--- config.mk ---
export PLATFORM = ihp-sg13g2
export DESIGN_NAME = mrge_seq
export DESIGN_NICKNAME = d
export VERILOG_FILES = /design/src/rtl/mrge_pkg.sv /design/src/rtl/mrge_cmp.sv /design/src/rtl/mrge_seq.sv
export SDC_FILE = /design/constraint.sdc
export NUM_CORES = 1
export LEC_CHECK = 0
export BUFFER_PORTS_ARGS = -buffer_cell sg13g2_buf_2
export CORE_MARGIN = 30
export CORE_UTILIZATION = 54
export CTS_BUF_LIST = sg13g2_buf_16
export DETAILED_ROUTE_END_ITERATION = 12
export PLACE_DENSITY = 0.79
export SLEW_MARGIN = 30
export SYNTH_ARGS = -nofsm -noshare
export SYNTH_HDL_FRONTEND = slang
export SYNTH_SLANG_ARGS = --single-unit
export TNS_END_PERCENT = 30
--- constraint.sdc ---
create_clock -name clk -period 2.5 [get_ports clk]
set_clock_uncertainty 0.1 [all_clocks]
set_input_delay 0.25 -clock clk [delete_from_list [all_inputs] [get_ports clk]]
set_output_delay 0.25 -clock clk [all_outputs]
set_load 0.01 [all_outputs]
--- src/rtl/mrge_pkg.sv ---
// Shared definitions for the sequential merge sorter: ordering modes,
// controller states and the width helper used for index sizing.
package mrge_pkg;

  localparam logic [1:0] ASC_U = 2'd0;
  localparam logic [1:0] DSC_U = 2'd1;
  localparam logic [1:0] ASC_S = 2'd2;
  localparam logic [1:0] DSC_S = 2'd3;

  typedef enum logic [1:0] {
    IDLE  = 2'd0,
    MERGE = 2'd1,
    DONE  = 2'd2
  } state_t;

  // Smallest s with 2**s >= v; returns 0 for v <= 1.
  function automatic int clog2(input int v);
    int res;
    res = 0;
    for (int s = 0; s < 31; s++) begin
      if ((32'sd1 <<< s) < v) res = s + 1;
    end
    return res;
  endfunction

endpackage

--- src/rtl/mrge_cmp.sv ---
// Ordering decision for one merge step: take_a is 1 when a is not after b
// under the selected mode, so equal keys keep the left element first.
module mrge_cmp
  import mrge_pkg::*;
#(
  parameter int W = 16
) (
  input  logic [W-1:0] a,
  input  logic [W-1:0] b,
  input  logic [1:0]   mode,
  output logic         take_a
);

  // Signed/unsigned compare with direction inversion; ties resolve to a.
  always_comb begin
    take_a = 1'b1;
    case (mode)
      ASC_U:   take_a = (a <= b);
      DSC_U:   take_a = (a >= b);
      ASC_S:   take_a = ($signed(a) <= $signed(b));
      DSC_S:   take_a = ($signed(a) >= $signed(b));
      default: take_a = 1'b1;
    endcase
  end

endmodule

--- src/rtl/mrge_seq.sv ---
// Bottom-up merge sort of N W-bit elements, one compare and one write per
// cycle between two ping-pong register banks, with start/busy/done handshake.
module mrge_seq
  import mrge_pkg::*;
#(
  parameter int N = 5,
  parameter int W = 16
) (
  input  logic           clk,
  input  logic           rst_n,
  input  logic           start,
  input  logic [1:0]     mode,
  input  logic [N*W-1:0] din,
  output logic           busy,
  output logic           done,
  output logic [N*W-1:0] dout
);

  // One extra bit so the run width can reach 2**P without wrapping.
  localparam int IW = clog2(N) + 1;
  localparam int EW = IW + 1;
  localparam logic [EW-1:0] N_E  = EW'(N);
  localparam logic [IW-1:0] N_I  = IW'(N);
  localparam logic [IW-1:0] LAST = IW'(N - 1);

  state_t        state_r;
  state_t        state_s;
  logic [W-1:0]  bank_a_r [N];
  logic [W-1:0]  bank_b_r [N];
  logic          src_b_r;
  logic [1:0]    mode_r;
  logic [IW-1:0] r_r;
  logic [IW-1:0] b_r;
  logic [IW-1:0] i_r;
  logic [IW-1:0] j_r;
  logic [IW-1:0] k_r;

  logic [IW-1:0] le_s;
  logic [IW-1:0] re_s;
  logic [IW-1:0] jn_s;
  logic [IW-1:0] jp_s;
  logic [W-1:0]  head_l_s;
  logic [W-1:0]  head_r_s;
  logic [W-1:0]  win_s;
  logic          left_ok_s;
  logic          right_ok_s;
  logic          take_a_s;
  logic          take_left_s;
  logic          blk_end_s;
  logic          pass_end_s;
  logic          final_s;

  function automatic logic [IW-1:0] clip(input logic [EW-1:0] v);
    return (v > N_E) ? N_I : v[IW-1:0];
  endfunction

  mrge_cmp #(.W(W)) u_cmp (
    .a      (head_l_s),
    .b      (head_r_s),
    .mode   (mode_r),
    .take_a (take_a_s)
  );

  // Run bounds, head selection from the source bank and the winner of this step.
  always_comb begin
    le_s     = clip(EW'(b_r) + EW'(r_r));
    re_s     = clip(EW'(b_r) + {r_r, 1'b0});
    jn_s     = clip(EW'(re_s) + EW'(r_r));
    jp_s     = clip({r_r, 1'b0});
    final_s  = ({r_r, 1'b0} >= N_E);
    head_l_s = {W{1'b0}};
    head_r_s = {W{1'b0}};
    for (int e = 0; e < N; e++) begin
      if (i_r == IW'(e)) head_l_s = src_b_r ? bank_b_r[e] : bank_a_r[e];
      if (j_r == IW'(e)) head_r_s = src_b_r ? bank_b_r[e] : bank_a_r[e];
    end
    left_ok_s   = (i_r < le_s);
    right_ok_s  = (j_r < re_s);
    take_left_s = left_ok_s && (!right_ok_s || take_a_s);
    win_s       = take_left_s ? head_l_s : head_r_s;
    pass_end_s  = (k_r == LAST);
    blk_end_s   = ((k_r + IW'(1)) == re_s);
  end

  // Controller state register.
  always_ff @(posedge clk or negedge rst_n) begin
    if (!rst_n) state_r <= IDLE;
    else        state_r <= state_s;
  end

  // Next-state logic; a single element needs no merge pass.
  always_comb begin
    state_s = state_r;
    case (state_r)
      IDLE: begin
        if (start) state_s = (N == 1) ? DONE : MERGE;
        else       state_s = IDLE;
      end
      MERGE: begin
        if (pass_end_s && final_s) state_s = DONE;
        else                       state_s = MERGE;
      end
      DONE:    state_s = IDLE;
      default: state_s = IDLE;
    endcase
  end

  // Banks, run pointers and registered handshake/result outputs.
  always_ff @(posedge clk or negedge rst_n) begin
    if (!rst_n) begin
      for (int e = 0; e < N; e++) begin
        bank_a_r[e] <= {W{1'b0}};
        bank_b_r[e] <= {W{1'b0}};
      end
      src_b_r <= 1'b0;
      mode_r  <= 2'd0;
      r_r     <= {IW{1'b0}};
      b_r     <= {IW{1'b0}};
      i_r     <= {IW{1'b0}};
      j_r     <= {IW{1'b0}};
      k_r     <= {IW{1'b0}};
      busy    <= 1'b0;
      done    <= 1'b0;
      dout    <= {(N*W){1'b0}};
    end else begin
      done <= 1'b0;
      case (state_r)
        IDLE: begin
          if (start) begin
            for (int e = 0; e < N; e++) bank_a_r[e] <= din[e*W +: W];
            mode_r  <= mode;
            src_b_r <= 1'b0;
            r_r     <= IW'(1);
            b_r     <= {IW{1'b0}};
            i_r     <= {IW{1'b0}};
            j_r     <= clip(EW'(1));
            k_r     <= {IW{1'b0}};
            busy    <= 1'b1;
          end
        end
        MERGE: begin
          for (int e = 0; e < N; e++) begin
            if (k_r == IW'(e)) begin
              if (src_b_r) bank_a_r[e] <= win_s;
              else         bank_b_r[e] <= win_s;
            end
          end
          if (pass_end_s) begin
            src_b_r <= ~src_b_r;
            r_r     <= r_r << 1;
            b_r     <= {IW{1'b0}};
            i_r     <= {IW{1'b0}};
            j_r     <= jp_s;
            k_r     <= {IW{1'b0}};
          end else if (blk_end_s) begin
            k_r <= k_r + IW'(1);
            b_r <= re_s;
            i_r <= re_s;
            j_r <= jn_s;
          end else begin
            k_r <= k_r + IW'(1);
            if (take_left_s) i_r <= i_r + IW'(1);
            else             j_r <= j_r + IW'(1);
          end
        end
        DONE: begin
          for (int e = 0; e < N; e++) dout[e*W +: W] <= src_b_r ? bank_b_r[e] : bank_a_r[e];
          busy <= 1'b0;
          done <= 1'b1;
        end
        default: begin
          busy <= 1'b0;
        end
      endcase
    end
  end

endmodule

==> flow_metrics.tcl, run 1 <==
set metrics [dict create \
    outcome "finished with violations" \
    violations_in_the_final_reports "setup timing" \
    setup_ws_ns -0.4336 \
    vdd.ir_drop.worst_mv 32.48 \
    cts-root-to-sink-buffers 3 \
    post_synth_inst_count 1526 \
    critical_path.top_delay_family "simple AND/OR/NAND/NOR gates" \
    synth_top_cell_by_area "sg13g2_dfrbpq_1" \
    power_density_of_the_placed_cells_nw_per_um2 749.8 \
    drt_first_pass_iters 5 \
    routedWlPerCell_um 35.26 \
    finalHoldViolCount 0 \
    wirelength_mm 73.73 \
    area_growth_syn_to_layout_pct 23.71 \
    initial_core_util_pct 54.57 \
    data_required_critical_path_ns 2.50 \
    instances_no_fill 2091 \
    critical_path_data_arrival_time_ns 2.93 \
    synthesis.nets 1611 \
    synth.top_cell.area_share_pct 47.67 \
    drv_cap 0 \
    routability_congestion_estimate_from_global_placement 0.5897 \
    clk_latency_ns 0.27 \
    dieArea_um2 81230 \
    timing_worst_setup_path_type "flip-flop to flip-flop" \
    port_buffers 166 \
    num_vias 14270 \
    slew_viol_final 0 \
    syn-cell-area_um2 27340 \
    routed_length_on_metal4_mm 5.359 \
    cts_sinks 266 \
    setup-violations-final 167 \
    peak_per_stage_delay_on_the_critical_path_ns 0.25 \
    place_area_um2 31030 \
    routed_via_density 6.822 \
    antenna_violations_before_repair 0 \
    grt-ovfl-total 0 \
    floorplan.die.height_um 285.0 \
    design.final.nets 2171 \
    first_global_vias 14040 \
    drc_violation_count_after_routing 0 \
    drt_first_iter_violations 1224 \
    chipWidth_um 285.0 \
    detailed_place_hpwl_mm 57.28 \
    layout.cells.most_common_list "sg13g2_buf_1, sg13g2_dfrbpq_1, sg13g2_buf_2, sg13g2_nand2_1, sg13g2_mux2_1" \
    final_layout_size_suffix_gt1_share_pct 17.50 \
    fin_area_um2 33820 \
    max_fanout_violation_count 0 \
    cellLeakagePower_nw 1298 \
    yosys_warnings 1 \
    tapcells_inserted 0 \
    timing.final.crit_share_pct 117.3 \
    avg_inst_size_synth_um2 17.92 \
    tightest_slew_ns 0.5509 \
    rsz_0062_raised_after_global_routing "true" \
    finalHoldWorstSlack_ns 0.04912 \
    critical_path.startpoint_type "flip-flop" \
    fillerInstances 2249 \
    antennaDiodeCount 0 \
    worstPathMaxFanout 7 \
    grt_pass1_wl_mm 107.6 \
    cp.buffers_inverters 7 \
    multiInputGateArea_um2 12330 \
    fp-row-count 59 \
    ffs_latches_synth 266 \
    slew-limit-headroom_pct 78.03 \
    grt_use_total_pct 11.55 \
    tritoncts.num_buffers 43 \
    tritoncts "done" \
    maxClockFrequency_ghz 0.3409 \
    wl_metal2_mm 35.40 \
    route.metal3.wl_mm 32.51 \
    crit_path_end_kind "flip-flop" \
    grt_max_degree 9 \
    coreArea_um2 50100 \
    register_to_register_setup_slack_ns -0.43 \
    cts-root-buf "sg13g2_buf_16" \
    sequential_cell_area_um2 13030 \
    cts-hold-fix-buffers 0 \
    final_core_utilization_pct 67.51 \
    layout_min_cycle_time_ns 2.934 \
    synthDistinctLibCells 39 \
    seq_area_frac_synth_pct 47.67 \
    place_inst 2013 \
    cells_along_the_critical_path "buf_1 > nor2_1 > buf_1 > buf_1 > nand3_1 > and4_1 > buf_2 > o21ai_1 > nand4_1 > nor3_2 > nand4_1 > nor2_1 > o21ai_1 > and3_2 > nor3_2 > buf_2 > buf_8 > mux2_2 > buf_8 > o21ai_1" \
    min_path_type "input port to flip-flop" \
    htree_num_levels 3 \
    drt.antenna.violating_nets 0 \
    netlist_top_cells_area "sg13g2_dfrbpq_1, sg13g2_mux2_1, sg13g2_nand2_1" \
    layout_commonest_cell "sg13g2_buf_1" \
    design.portCount 167 \
    timing.critical_path.slowest_stage_cell "sg13g2_dfrbpq_1" \
    clk_pin_slew_ns 0.03 \
    totalPowerFinal_mw 25.36 \
]
## through the flow
| stage | setup TNS, ns | setup WS [ns] |
|---|---|---|
| floorplan | 0 | 0.05043 |
| global placement | -58.68 | -0.3942 |
| detailed placement | -71.44 | -0.4791 |
| CTS | -38.15 | -0.2891 |
| global route | -71.50 | -0.5077 |
| finish | -58.07 | -0.4336 |
## state kept, by name (all words and copies together) (netlist names), 3 cells and up
name / count
i_r: 4
j_r: 4
r_r: 4
bank_b_r: 80
bank_a_r: 80
b_r: 3
dout: 80
k_r: 4
## what timing repair did
item,CTS,global route
pin swaps,58,11
setup buffers,25,3
endpoints found under the setup margin,167,167
gates resized for setup,34,13
## path summary, 6_finish.rpt
kind                                    from      endpoint  depth (start not counted)
worst min-delay path                 mode[0]     mode_r[0]                          3
worst max register to register        i_r[0]  bank_a_r[61]                         20
min in group asynchronous              rst_n  bank_b_r[52]                          2
worst max-delay path                  i_r[0]  bank_a_r[61]                         20
worst min register to register  bank_b_r[77]  bank_b_r[77]                          2
max in group asynchronous              rst_n   bank_b_r[0]                          5
## power breakdown
part	internal (mW)	switching, mW
combinational	5.87	6.67
sequential	7.88	0.625
clock	2.91	1.40
total	16.7	8.70
## synthesized netlist by cell type (all sizes together)
cell      n
mux4      5
nor2     48
or3       3
or4       1
nor2b    17
a21o     38
a22oi    49
o21ai   140
inv      23
and2     24
nand4    15
nand2   199
nor4      6
xnor2    10
dfrbpq  266
buf     156
nor3     20
and3     64
and4     12
a21oi    84
nand2b   16
nand3b    7
nand3    78
a221oi   13
mux2    214
or2      14
xor2      4
## metal layers
metal,vias to the layer above,share of wire (%),track usage [%]
Metal5,-,0.62,0.1989
Metal4,24,7.3,0.6272
Metal1,6727,-,-
Metal2,6715,48,28.01
Metal3,799,44,18.35
## worst reg2reg max path, stage by stage, from the launching register on
cell	delay [ns]
sg13g2_dfrbpq_1	0.25
sg13g2_buf_1	0.10
sg13g2_nor2_1	0.08
sg13g2_buf_1	0.09
sg13g2_buf_1	0.12
sg13g2_nand3_1	0.12
sg13g2_and4_1	0.15
sg13g2_buf_2	0.09
sg13g2_o21ai_1	0.06
sg13g2_nand4_1	0.21
sg13g2_nor3_2	0.15
sg13g2_nand4_1	0.19
sg13g2_nor2_1	0.09
sg13g2_o21ai_1	0.09
sg13g2_and3_2	0.11
sg13g2_nor3_2	0.11
sg13g2_buf_2	0.11
sg13g2_buf_8	0.08
sg13g2_mux2_2	0.19
sg13g2_buf_8	0.10
sg13g2_o21ai_1	0.16
## cell families after synthesis
| family | count (synthesis) | share of synthesized area [%] |
|---|---|---|
| AOI/OAI and AO/OA | 324 | 11.88 |
| and+or+nand+nor | 524 | 17.32 |
| xor gates and xnor gates | 14 | 0.7433 |
| DFF | 266 | 47.67 |
| buffers and inverters | 179 | 7.427 |
| muxes | 219 | 14.97 |
## layout make-up
type                            count  share of cell area [%]
Clock buffer                       50                   6.706
Multi-Input combinational cell   1081                   36.46
Sequential cell                   266                   38.54
Inverter                           23                  0.3702
Timing Repair Buffer              671                   17.92
Note: power is estimated with default switching activity, not from simulation.
==> inputs of run 2 (changes only) <==
Settings changed: CORE_UTILIZATION 54 to 60, PLACE_DENSITY 0.79 to 0.83.
Clock period 2.5 ns to 3.3 ns, I/O delays scaled along.
==> run 2 against run 1 <==
  * The flow now finishes without violations
  * Routed wire length down 8.7%
  * First-iteration DRC count down 10%
  * Largest power group unchanged
  * Critical endpoint is now bank_b_r[76]
  * Via count down 7.8%
  * Critical path type unchanged
  * Register-to-register slack better by 0.50 ns
  * Sequential power down 24%
  * Non-clock buffer count down 295
  * Global-route usage up 0.055 points
==> flow_metrics.tcl, run 2 (same netlist as run 1, synthesis figures left out) <==
set metrics [dict create \
    chipWidth_um 273.5 \
    drv_cap 0 \
    initial_core_util_pct 60.60 \
    design.final.nets 1876 \
    grt_use_total_pct 11.60 \
    design.portCount 167 \
    timing.rr.start "src_b_r" \
    cellLeakagePower_nw 1133 \
    tightest_slew_ns 0.5684 \
    port_buffers 166 \
    fp-row-count 56 \
    tritoncts "done" \
    final_core_utilization_pct 68.37 \
    area_growth_syn_to_layout_pct 12.82 \
    rsz_0062_raised_after_global_routing "true" \
    outcome "completed" \
    antenna_violations_before_repair 0 \
    finalHoldViolCount 0 \
    dieArea_um2 74780 \
    timing.final.crit_share_pct 97.96 \
    routed_via_density 7.320 \
    wirelength_mm 67.31 \
    first_global_vias 12860 \
    timing_worst_setup_path_type "flip-flop to flip-flop" \
    num_vias 13150 \
    power_report.internal_total_mw 11.14 \
    sequential_cell_area_um2 13030 \
    endpoint "bank_b_r[76]" \
    setup_ws_ns 0.06722 \
    drc_violation_count_after_routing 0 \
    tapcells_inserted 0 \
    dpl_worst_slack_ns 0.09422 \
    maxClockFrequency_ghz 0.3093 \
    switching_share_pct 35.09 \
    r2r.worst_path.cells 18 \
    register_to_register_setup_slack_ns 0.07 \
    final_layout_size_suffix_gt1_share_pct 15.20 \
    critical_path_data_arrival_time_ns 3.24 \
    setup-violations-final 0 \
    vdd.ir_drop.worst_mv 19.24 \
    drt.antenna.violating_nets 0 \
    clk_pin_slew_ns 0.03 \
    tritoncts.num_buffers 43 \
    multiInputGateArea_um2 12300 \
    drt_first_iter_violations 1102 \
    drt_first_pass_iters 5 \
    layout_min_cycle_time_ns 3.233 \
    cts_sinks 266 \
    detailed_place_hpwl_mm 52.77 \
    worstPathMaxFanout 8 \
    cts-root-buf "sg13g2_buf_16" \
    cts-root-to-sink-buffers 3 \
    max_fanout_violation_count 0 \
    layout.cells.most_common_list "sg13g2_dfrbpq_1, sg13g2_mux2_1, sg13g2_nand2_1, sg13g2_buf_2, sg13g2_buf_1" \
    critical_path.startpoint_type "flip-flop" \
    route.metal3.wl_mm 29.77 \
    grt_max_degree 9 \
    grt-ovfl-total 0 \
    slew-limit-headroom_pct 77.33 \
    power_frac_seq_pct 37.6 \
    largestRegisters "bank_a_r: 80 flops, bank_b_r: 80 flops, dout: 80 flops" \
    cell_depth_of_the_worst_hold_path 3 \
    slew_viol_final 0 \
    coreArea_um2 45110 \
    crit_path_end_kind "flip-flop" \
    finalHoldWorstSlack_ns 0.1375 \
    wl_metal2_mm 32.43 \
    fillerInstances 1973 \
    routed_length_on_metal4_mm 4.607 \
    layout_commonest_cell "sg13g2_dfrbpq_1" \
    share_comb_of_total_power_pct 43.6 \
    grt_pass1_wl_mm 98.47 \
    routability_congestion_estimate_from_global_placement 0.5824 \
    min_path_type "input port to flip-flop" \
    data_required_critical_path_ns 3.30 \
    power.share.clock_pct 18.8 \
    routedWlPerCell_um 37.47 \
    worst_r2r_endpoint "bank_b_r[76]" \
    htree_num_levels 3 \
    power_density_of_the_placed_cells_nw_per_um2 556.5 \
    critical_path_launch_point "src_b_r" \
    antennaDiodeCount 0 \
    clk_latency_ns 0.26 \
    floorplan.die.height_um 273.5 \
    net-switching-power_mw 6.023 \
]
## run 2: changes by cell type in the layout (fill, tap and decap cells not counted), sizes merged
cell / change
buf: -295
## run 2: power by group through the flow
stage	Combinational, mW	Clock, mW	Sequential (mW)
floorplan	5.88	0	6.27
finish	7.48	3.23	6.45
global route	8.00	3.33	6.52
global placement	6.78	0	6.43
detailed placement	7.01	0	6.46
CTS	7.10	3.21	6.43
## run 2: final cells by class
class	count	area share (%)
Multi-Input combinational cell	1081	39.87
Sequential cell	266	42.25
Inverter	23	0.4059
Clock buffer	50	7.353
Timing Repair Buffer	376	10.12
## run 2: layer usage
metal	global-route usage, %	share of wire, %	up-vias
Metal1	-	-	6141
Metal2	28.21	48	6190
Metal3	18.56	44	763
Metal4	0.5783	6.8	52
Metal5	0.08857	0.75	-
## run 2: critical path, stage by stage (launching register included)
cell	delay, ns
sg13g2_dfrbpq_1	0.21
sg13g2_buf_2	0.18
sg13g2_buf_1	0.19
sg13g2_mux2_1	0.24
sg13g2_nand2_1	0.05
sg13g2_nand3_1	0.19
sg13g2_o21ai_1	0.18
sg13g2_nand4_1	0.22
sg13g2_nor3_2	0.14
sg13g2_nand4_1	0.16
sg13g2_nor2_1	0.10
sg13g2_o21ai_1	0.11
sg13g2_and3_2	0.12
sg13g2_nor3_2	0.12
sg13g2_buf_2	0.13
sg13g2_buf_1	0.08
sg13g2_mux2_2	0.28
sg13g2_buf_1	0.15
sg13g2_o21ai_1	0.12
## run 2: worst min path at each step
stage            startpoint           end  slack [ns]
2_1_floorplan  bank_b_r[47]  bank_b_r[47]        0.16
3_3_place_gp   bank_b_r[72]  bank_b_r[72]        0.17
3_5_place_dp   bank_b_r[61]  bank_b_r[61]        0.18
4_1_cts             mode[0]     mode_r[0]        0.11
5_1_grt             mode[0]     mode_r[0]        0.10
6_report            mode[0]     mode_r[0]        0.14
## run 2: repair_timing
action	CTS	global route
hold buffers	0	0
resized for setup	0	17
setup buffers	0	11
endpoints found under the hold margin	0	0
endpoints found under the setup margin	0	114
## run 2: per-stage QoR
stage	power (mW)	setup TNS (ns)	instance area, um2	instances
2_1_floorplan	12.15	0	27340	1526
3_3_place_gp	13.20	0	28430	1735
3_5_place_dp	13.47	0	28430	1735
4_1_cts	16.74	0	30700	1785
5_1_grt	17.85	-0.06482	30840	1796
6_report	17.16	0	30840	1796
==> inputs of run 3 (changes only) <==
Settings changed: CORE_UTILIZATION 60 to 50, PLACE_DENSITY 0.83 to 0.71.
==> run 3 against run 2 <==
  * Clock power hardly changed
  * Sequential power is essentially flat
  * Global-route usage fell by 1.5 points
  * Critical path depth fell by 1
  * Critical path type unchanged
  * Critical endpoint is now bank_b_r[69]
  * Final area rose by 0.44%
==> flow_metrics.tcl, run 3 (same netlist as run 1, synthesis figures left out) <==
set metrics [dict create \
    coreArea_um2 53790 \
    layout.cells.most_common_list "sg13g2_dfrbpq_1, sg13g2_mux2_1, sg13g2_nand2_1, sg13g2_buf_2, sg13g2_buf_1" \
    power_density_of_the_placed_cells_nw_per_um2 554.2 \
    area_growth_syn_to_layout_pct 13.31 \
    outcome "completed" \
    timing.final.crit_share_pct 95.01 \
    htree_num_levels 3 \
    timing_worst_setup_path_type "flip-flop to flip-flop" \
    slew-limit-headroom_pct 73.06 \
    cts-root-buf "sg13g2_buf_16" \
    cellLeakagePower_nw 1638 \
    critical_path.startpoint_type "flip-flop" \
    port_buffers 166 \
    routedWlPerCell_um 37.72 \
    fillerInstances 2820 \
    final_core_utilization_pct 57.59 \
    grt-ovfl-total 0 \
    grt_max_degree 9 \
    data_required_critical_path_ns 3.33 \
    cts-root-to-sink-buffers 3 \
    initial_core_util_pct 50.83 \
    dieArea_um2 86340 \
    fp-row-count 61 \
    clk_pin_slew_ns 0.02 \
    grt_use_total_pct 10.11 \
    register_to_register_setup_slack_ns 0.16 \
    rsz_0062_raised_after_global_routing "false" \
    routed_via_density 7.059 \
    antennaDiodeCount 0 \
    cts-hold-fix-buffers 0 \
    first_global_vias 12670 \
    r2r.worst_path.cells 17 \
    floorplan.die.height_um 293.8 \
    totalPowerFinal_mw 17.17 \
    num_vias 12720 \
    fin_area_um2 30980 \
    detailed_place_hpwl_mm 54.26 \
    place_area_um2 28640 \
    clk_latency_ns 0.27 \
    drc_violation_count_after_routing 0 \
    tightest_slew_ns 0.6756 \
    design.final.nets 1882 \
    design.portCount 167 \
    final_layout_size_suffix_gt1_share_pct 15.26 \
    cts_sinks 266 \
    slew_viol_final 0 \
    tapcells_inserted 0 \
    layout_commonest_cell "sg13g2_dfrbpq_1" \
    power.share.clock_pct 18.7 \
    net-switching-power_mw 5.941 \
    largestRegisters "bank_a_r: 80 flops, bank_b_r: 80 flops, dout: 80 flops" \
    drt.antenna.violating_nets 0 \
    min_path_type "input port to flip-flop" \
    maxClockFrequency_ghz 0.3190 \
    cell_depth_of_the_worst_hold_path 3 \
    tritoncts.num_buffers 43 \
    crit_path_end_kind "flip-flop" \
    layout_min_cycle_time_ns 3.135 \
    wirelength_mm 67.98 \
    critical_path_data_arrival_time_ns 3.16 \
    sequential_cell_area_um2 13030 \
    vdd.ir_drop.worst_mv 14.88 \
    power_report.internal_total_mw 11.23 \
    drt_first_iter_violations 825 \
    worstPathMaxFanout 8 \
    routability_congestion_estimate_from_global_placement 0.5299 \
    drt_first_pass_iters 5 \
    setup_tns_ns 0 \
    share_comb_of_total_power_pct 43.8 \
    setup-violations-final 0 \
    chipWidth_um 293.8 \
    max_fanout_violation_count 0 \
    tritoncts "done" \
    antenna_violations_before_repair 0 \
    power_frac_seq_pct 37.5 \
    finalHoldViolCount 0 \
    multiInputGateArea_um2 12280 \
    drv_cap 0 \
    grt_pass1_wl_mm 98.91 \
    switching_share_pct 34.60 \
]
[run 3: cell types whose count changed in the layout (fill, tap and decap cells not counted), sizes merged]
cell | before | now
buf | 426 | 432
[run 3: timing repair]
action                     CTS  global route
setup endpoints to repair    0            61
setup buffers                0             8
gates resized for setup      0             5
[run 3: final cells by class]
cell class / count / share of cell area [%]
Timing Repair Buffer: 382 / 10.55
Inverter: 23 / 0.4041
Sequential cell: 266 / 42.07
Clock buffer: 50 / 7.321
Multi-Input combinational cell: 1081 / 39.65
[run 3: final timing paths]
check                              from           end
setup / recovery                src_b_r  bank_b_r[69]
hold / removal                  mode[0]     mode_r[0]
setup reg to reg                src_b_r  bank_b_r[69]
hold reg to reg            bank_b_r[61]  bank_b_r[61]
max in group asynchronous         rst_n  bank_a_r[16]
min in group asynchronous         rst_n      dout[52]
[run 3: routing by layer]
layer   share of wire (%)  wire (um)  vias up  track usage (%)
Metal5              0.026         18        -                0
Metal4                4.9       3332        4           0.2982
Metal3                 46      31560      507            16.84
Metal2                 49      33060     6072            24.00
Metal1                  -          -     6138                -
[run 3: worst max-delay path, stage by stage (launching register included)]
cell	delay, ns
sg13g2_dfrbpq_1	0.23
sg13g2_buf_8	0.12
sg13g2_buf_1	0.20
sg13g2_mux2_1	0.29
sg13g2_nand2_1	0.06
sg13g2_nand4_1	0.27
sg13g2_and2_1	0.15
sg13g2_a221oi_1	0.20
sg13g2_a21oi_1	0.12
sg13g2_a22oi_1	0.11
sg13g2_and4_1	0.18
sg13g2_a21oi_2	0.08
sg13g2_nor3_2	0.15
sg13g2_buf_8	0.13
sg13g2_buf_2	0.10
sg13g2_mux2_2	0.27
sg13g2_buf_2	0.13
sg13g2_o21ai_1	0.09
[run 3: metrics by stage]
step | std cells | hold slack [ns] | worst slack [ns]
3_3_place_gp | 1744 | 0.1711 | 0.3100
4_1_cts | 1794 | 0.08207 | 0.1982
3_5_place_dp | 1744 | 0.1757 | 0.2248
2_1_floorplan | 1526 | 0.1625 | 0.8504
5_1_grt | 1802 | 0.09783 | 0.0009930
6_report | 1802 | 0.1240 | 0.1647
[run 3: power groups by stage]
| stage | clock (mW) | sequential (mW) | combinational, mW |
|---|---|---|---|
| after floorplan | 0 | 6.27 | 5.88 |
| after global placement | 0 | 6.44 | 7.11 |
| after detailed placement | 0 | 6.46 | 7.25 |
| after CTS | 3.22 | 6.43 | 7.32 |
| after global routing | 3.33 | 6.51 | 8.08 |
| final | 3.21 | 6.44 | 7.52 |
